File: src/rtl/siso_shift_register.sv
// siso_shift_register: fixed-latency serial bit delay line
// with a parallel observation tap and a fill indicator.
module siso_shift_register #(
    parameter int   DEPTH       = 4,
    parameter logic RESET_VALUE = 1'b0
) (
    input  logic             clk,
    input  logic             reset,
    input  logic             serial_in,
    output logic             serial_out,
    output logic [DEPTH-1:0] parallel_q,
    output logic             primed
);

    localparam int            CW   = $clog2(DEPTH + 1);
    localparam logic [CW-1:0] FULL = CW'(DEPTH);

    logic [DEPTH-1:0] sr_q;
    logic [DEPTH-1:0] sr_d;
    logic [CW-1:0]    cnt_q;
    logic [CW-1:0]    cnt_d;

    if (DEPTH == 1) begin : g_one
        always_comb begin
            sr_d = serial_in;
        end
    end else begin : g_many
        always_comb begin
            sr_d = {sr_q[DEPTH-2:0], serial_in};
        end
    end

    // Saturates at DEPTH so primed holds until the next reset.
    always_comb begin
        cnt_d = cnt_q;
        if (cnt_q != FULL) begin
            cnt_d = cnt_q + CW'(1);
        end
    end

    always_ff @(posedge clk or posedge reset) begin
        if (reset) begin
            sr_q  <= {DEPTH{RESET_VALUE}};
            cnt_q <= '0;
        end else begin
            sr_q  <= sr_d;
            cnt_q <= cnt_d;
        end
    end

    assign serial_out = sr_q[DEPTH-1];
    assign parallel_q = sr_q;
    assign primed     = (cnt_q == FULL);

endmodule

File: config.mk
export PLATFORM = ihp-sg13g2
export DESIGN_NAME = siso_shift_register
export DESIGN_NICKNAME = d
export VERILOG_FILES = /design/src/rtl/siso_shift_register.sv
export SDC_FILE = /design/constraint.sdc
export NUM_CORES = 1
export LEC_CHECK = 0
export ABC_AREA = 1
export BUFFER_PORTS_ARGS = -buffer_cell sg13g2_buf_2
export CORE_AREA = 18 18 81 84
export CTS_BUF_LIST = sg13g2_buf_8
export DETAILED_ROUTE_END_ITERATION = 10
export DIE_AREA = 0 0 99 102
export PLACE_DENSITY = 0.3
export SYNTH_ARGS = -nofsm -noshare
export SYNTH_HDL_FRONTEND = slang
export SYNTH_SLANG_ARGS = --single-unit
File: constraint.sdc
create_clock -name clk -period 0.8 [get_ports clk]
set_input_delay 0.04 -clock clk [delete_from_list [all_inputs] [get_ports clk]]
set_output_delay 0.04 -clock clk [all_outputs]
set_load 0.02 [all_outputs]
==> results.md, run 1 <==
- Final WL: between 600 and 700 um
- DRT Pass-1 Iters: 2
- # port buffers: 8
- Final setup violation count: 0
- Nets: 33
- Antenna cell count: 0
- Global route overflow: 0
- H-Tree Level Count: 1
- Setup bufs post-CTS: 0
- Post-synth top area cell: dfrbpq_1
- Synth area leaders: dfrbpq_1 78%, nand2_2 5.0%, xor2_1 3.3%
- Total internal power: 0.7574 mW
- Slowest Stage Delay on Critical Path: approximately 0.21 ns
- Req. time, crit path: approximately 0.76 ns
- Slowest library cell on the worst path: dfrbpq_1
- Area growth, synth to finish: 32.23%
- Avg Inst Size Synth: about 24 um2
- Largest fanout on the critical path: 3
- Iteration-0 DRC Markers: 1
- CP Buf/Inv Count: 2
- CTS clock-pin slew for the worst setup and hold paths: 0.02 ns
- Yosys cell types: 10
- FILL cells: between 200 and 300
- Leak pwr: around 220 nW
- Post-CTS resize count: 0
- Hpwl dp: about 570 um
- Clock Tree Root: buf_8
- Num CTS Buffers: 3
- DRC: 0
- Final core utilization: 0.1448
- DR vias: 151
- Io pins: 9
- Element type at the critical path start: flop
- Die X: just under 100 um
- Sequential-to-total area share from yosys stat: 0.7810
- Cells along the critical path: inv_2 -> nor3_1 -> buf_2
- Worst-Skew Late Latency: about 0.12 ns
- Commonest cells after routing, fill and taps aside: 8 x buf_2, 7 x dfrbpq_1, 3 x inv_1, 3 x buf_8, 2 x nand2_2
- Final ANT Viol Nets: 0
- CTS tree: built
- Initial Util: 0.1095
- Full die area: between 10000 and 15000 um2
- Share of layout cells above drive strength 1: 0.4828
- Psw: around 0.11 mW
- Pin count of the biggest net entering global routing: 8
- Clock share of power: 0.430
- Hold buffer count at cts: 0
- Combinational power share: 0.028
- Status: finished, final reports clean
- Commonest non-fill, non-tap cell in the layout: buf_2
- Critical path's top delay family: flip-flops
- Core region area: 4010 um2
- GRT Overall Usage: 0.01116
- Total clock sinks: 7
- Well-tap cell count: 0
- Clock Path Buffers: 2
- Fin crit share: 0.7665
- Max-slew violations: 0
- Crit path capture type: primary output
- Synth top area share: 0.7810
- Slew of the pin with the lowest slew margin: ~0.18 ns
- Crit path time final: 0.6132 ns
- Max-slew headroom: 0.9264
- Layout Skew: a little over 0.0004 ns
- Post-Syn Nets: 21
- FMAX: around 1.6 GHz
- Yosys reg bits: 7
- First-pass GRT wire length: just over 1000 um
- Sequential Power Share: 0.542
- Critical path class: flop to primary output
- Max-fanout violation count: 0
- Sw frac: 0.1299
- RSZ-0062 raised after global routing: no
- Worst EP arrival: 0.57 ns
- Vias/cell: 5.207
- Maximum VDD drop: 3761 uV
- Final hold violation count: 0
- Type of the worst min-delay path: primary input to flop
- Vias in the first global route: around 160
- PD cells: 1500 nW/um2
- Synth Cell Area: ~440 um2
- Setup TNS Final: 0 ns
- Yosys warning total: 1
- DR WL/cell: about 24 um
- Std-Cell Rows: 17
- Max-Cap Viols: 0
- Cells after synthesis: 18
- Initial antenna violation count: 0
- RD Place Congestion: 0.4511
- Die height: between 100 and 150 um
## logic make-up after synthesis
family,after synthesis,share of synthesized area
flip-flops,7,0.7810
AND/OR/NAND/NOR,5,0.1074
buffers and inverters,4,0.05785
XOR/XNOR,1,0.03306
AO/OA/AOI/OAI,1,0.02066
## cell usage after synthesis
library cell and instances:
nand2_2 2, nand3_1 1, nor3_1 1, xor2_1 1
dfrbpq_1 7, buf_1 1, nand2_1 1, inv_2 1
inv_1 2, a21oi_1 1
## metrics by stage
step           worst slack (ns)  hold slack (ns)  std cells  power, mW  area [um2]
4_1_cts                  0.1752         0.006508         29     0.8778       580.6
3_5_place_dp             0.2967           0.1342         25     0.5004       504.4
2_1_floorplan            0.3055          0.07223         18     0.4867       439.1
3_3_place_gp             0.3103           0.1329         25     0.5005       504.4
6_report                 0.1868         0.008769         29     0.8707       580.6
5_1_grt                  0.1215         0.004674         29     0.8987       580.6
## worst register-to-register path, stage delays in order (launching register included)
cell and delay (ns):
dfrbpq_1 0.23, nand2_2 0.07, nand2_2 0.03, nand2_1 0.04
## final timing paths
path                                  to  depth (start not counted)  slack (ns)     startpoint
max in group asynchronous  parallel_q[1]                          2        0.51          reset
min                        parallel_q[0]                          1       0.009      serial_in
max reg2reg                     cnt_q[2]                          3        0.31       cnt_q[0]
min in group asynchronous  parallel_q[0]                          2        0.27          reset
max                               primed                          3        0.19       cnt_q[2]
min reg2reg                parallel_q[1]                          0        0.20  parallel_q[0]
## metal layers
metal	vias to the layer above	GRT usage	routed length, um
Metal4	0	0	0
Metal3	0	0.02378	417
Metal5	-	0	0
Metal1	82	-	-
Metal2	69	0.02022	280
## sequential cells by signal, summed over array words and instances (netlist names)
| register | flops |
|---|---|
| cnt_q | 3 |
| parallel_q | 4 |
## cell type report
cell class	instances	area [um2]	share of cell area
clock buffer	3	70.76	0.1219
inverter	3	18.14	0.03125
timing repair buffer	8	72.58	0.1250
clock inverter	1	5.443	0.009375
multi-input combinational	7	70.76	0.1219
sequential	7	342.9	0.5906
## power by group through the flow
stage,clock [mW],combinational [mW],sequential (mW)
detailed placement,0,0.0252,0.475
floorplan,0,0.00598,0.481
global route,0.400,0.0263,0.473
global placement,0,0.0252,0.475
CTS,0.380,0.0253,0.472
finish,0.374,0.0245,0.472
(Power assumes the default switching activity.)
==> run 2, diff against run 1 <==
Settings changed: ABC_AREA 1 to 0.
==> run 2 against run 1 <==
Wire length decreased by 0.43%. Via count decreased by 14%. Clock power about the same. Utilization decreased by 0.36 points. Flip-flop and latch count unchanged. Count of clock-buffer cells in the layout unchanged. Largest cell class unchanged. Critical path type unchanged.
==> results.md, run 2 <==
- Status: finished, final reports clean
- DRT Pass-1 Iters: 2
- FMAX: about 1.6 GHz
- Die X: 99 um
- Post-CTS resize count: 0
- DR WL/cell: around 26 um
- Cell with the most instances after synthesis: dfrbpq_1
- Slowest Stage Delay on Critical Path: 0.21 ns
- DRC: 0
- Final core utilization: 0.1412
- Worst EP arrival: 0.60 ns
- Hold Crit Start: serial_in
- Avg Inst Size Synth: 26.54 um2
- Final Cell Area: roughly 570 um2
- Type of the worst min-delay path: primary input to flop
- Slowest library cell on the worst path: dfrbpq_1
- Crit path capture type: primary output
- Commonest cells after routing, fill and taps aside: 8 x buf_2, 7 x dfrbpq_1, 4 x inv_1, 3 x buf_8
- Yosys warning total: 1
- Critical path class: flop to primary output
- Crit path time final: roughly 0.64 ns
- Final WL: between 600 and 700 um
- Pin count of the biggest net entering global routing: 8
- Reg2reg start: cnt_q[0]
- Nets: 31
- Pwr Total: roughly 0.87 mW
- Area growth, synth to finish: 33.33%
- Max-slew violations: 0
- Post-Syn Nets: 19
- Sequential-to-total area share from yosys stat: 0.8077
- Iteration-0 DRC Markers: 8
- Cells along the critical path: nor3_1 -> buf_2
- Max-fanout violation count: 0
- Element type at the critical path start: flop
- Hold buffer count at cts: 0
- Num CTS Buffers: 3
- Setup bufs post-CTS: 0
- CTS clock-pin slew for the worst setup and hold paths: 0.02 ns
- Synth Flop Type: dfrbpq_1
- Initial Util: 0.1059
- RSZ-0062 raised after global routing: no
- Max-Cap Viols: 0
- Placed insts: 23
- Io pins: 9
- Commonest non-fill, non-tap cell in the layout: buf_2
- Maximum VDD drop: around 2400 uV
- DR vias: 130
- GRT Overall Usage: 0.01179
- Global route overflow: 0
- Area after DPL: roughly 490 um2
- Final hold violation count: 0
- Share of layout cells above drive strength 1: 0.4444
- Post-synth top area cell: dfrbpq_1
- Std-Cell Rows: 17
- Final ANT Viol Nets: 0
- Clock Path Buffers: 2
- Layout Skew: approximately 0.00021 ns
- Hpwl dp: about 580 um
- CTS tree: built
- Antenna cell count: 0
- Synth top cells by count: 7 x dfrbpq_1, 3 x inv_1
- Largest fanout on the critical path: 4
- Worst-Skew Late Latency: ~0.12 ns
- Die height: around 100 um
- Final setup violation count: 0
- Synth top area share: 0.8077
- Fin crit share: 0.8014
- Req. time, crit path: between 0.7 and 0.8 ns
- Total clock sinks: 7
- First-pass GRT wire length: around 1100 um
- Max-slew headroom: 0.9288
- RD Place Congestion: 0.4509
- Yosys cell types: 8
- Initial antenna violation count: 0
- Full die area: 10100 um2
- Yosys reg bits: 7
- Vias/cell: ~4.8
- Fin cells: 27
- Core region area: ~4000 um2
- Slew of the pin with the lowest slew margin: 0.1785 ns
- Clock Tree Root: buf_8
- CP Launch Point: cnt_q[1]
- Cells after synthesis: 16
- Synth area leaders: dfrbpq_1 81%, inv_1 3.8%, xnor2_1 3.4%
- FF-to-FF setup slack: 0.30 ns
- Synth Cell Area: between 400 and 500 um2
- Vias in the first global route: approximately 160
- Number of flip-flops in the largest register: 4
- Leak pwr: ~220 nW
- Well-tap cell count: 0
- PD cells: 1537 nW/um2
- Setup TNS Final: 0 ns
- # port buffers: 8
- H-Tree Level Count: 1
## run 2: cell count changes after synthesis, sizes merged
cell   previous run  this run
nand3             1         0
xnor2             0         1
nand2             3         1
## run 2: through the flow
| stage | hold WS (ns) | worst slack [ns] |
|---|---|---|
| 2_1_floorplan | 0.07223 | 0.3155 |
| 3_3_place_gp | 0.1342 | 0.3011 |
| 3_5_place_dp | 0.1337 | 0.2851 |
| 4_1_cts | 0.006040 | 0.1508 |
| 5_1_grt | 0.001691 | 0.08599 |
| 6_report | 0.008719 | 0.1589 |
## run 2: path summary, 6_finish.rpt
kind / endpoint / cells after the start
max: primed / 2
min: parallel_q[0] / 1
max reg2reg: cnt_q[2] / 2
min reg2reg: parallel_q[1] / 0
max in group asynchronous: cnt_q[2] / 2
min in group asynchronous: parallel_q[3] / 2
## run 2: logic make-up after synthesis
kind of cell,Yosys count,share of synthesized area
and+or+nand+nor,2,0.04701
AOI/OAI and AO/OA,1,0.02137
buffers and inverters,4,0.05556
DFF,7,0.8077
xor gates and xnor gates,2,0.06838
## run 2: area by class of cell
cell class / instances / area [um2]
repair buffers: 8 / 72.58
clock inverters: 1 / 5.443
fillers: 299 / 3444
inverters: 3 / 16.33
multi-input cells: 5 / 58.06
clock buffers: 3 / 70.76
flip-flops and latches: 7 / 342.9
## run 2: where the power goes
group	internal [mW]	total [mW]	switching, mW
registers	0.470	0.472	0.00236
clock network	0.279	0.373	0.0946
logic	0.00892	0.0243	0.0153
## run 2: critical path: cells and delay by family (launching register included)
| family | cells | cell delay (ns) |
|---|---|---|
| buf+inv | 1 | 0.13 |
| flops | 1 | 0.21 |
| simple gates | 1 | 0.14 |
## run 2: routing by layer
layer / routed length (um) / global-route usage / vias up
Metal1: - / - / 74
Metal2: 267 / 0.02116 / 56
Metal4: 0 / 0 / 0
Metal3: 427 / 0.02527 / 0
Metal5: 0 / 0 / -
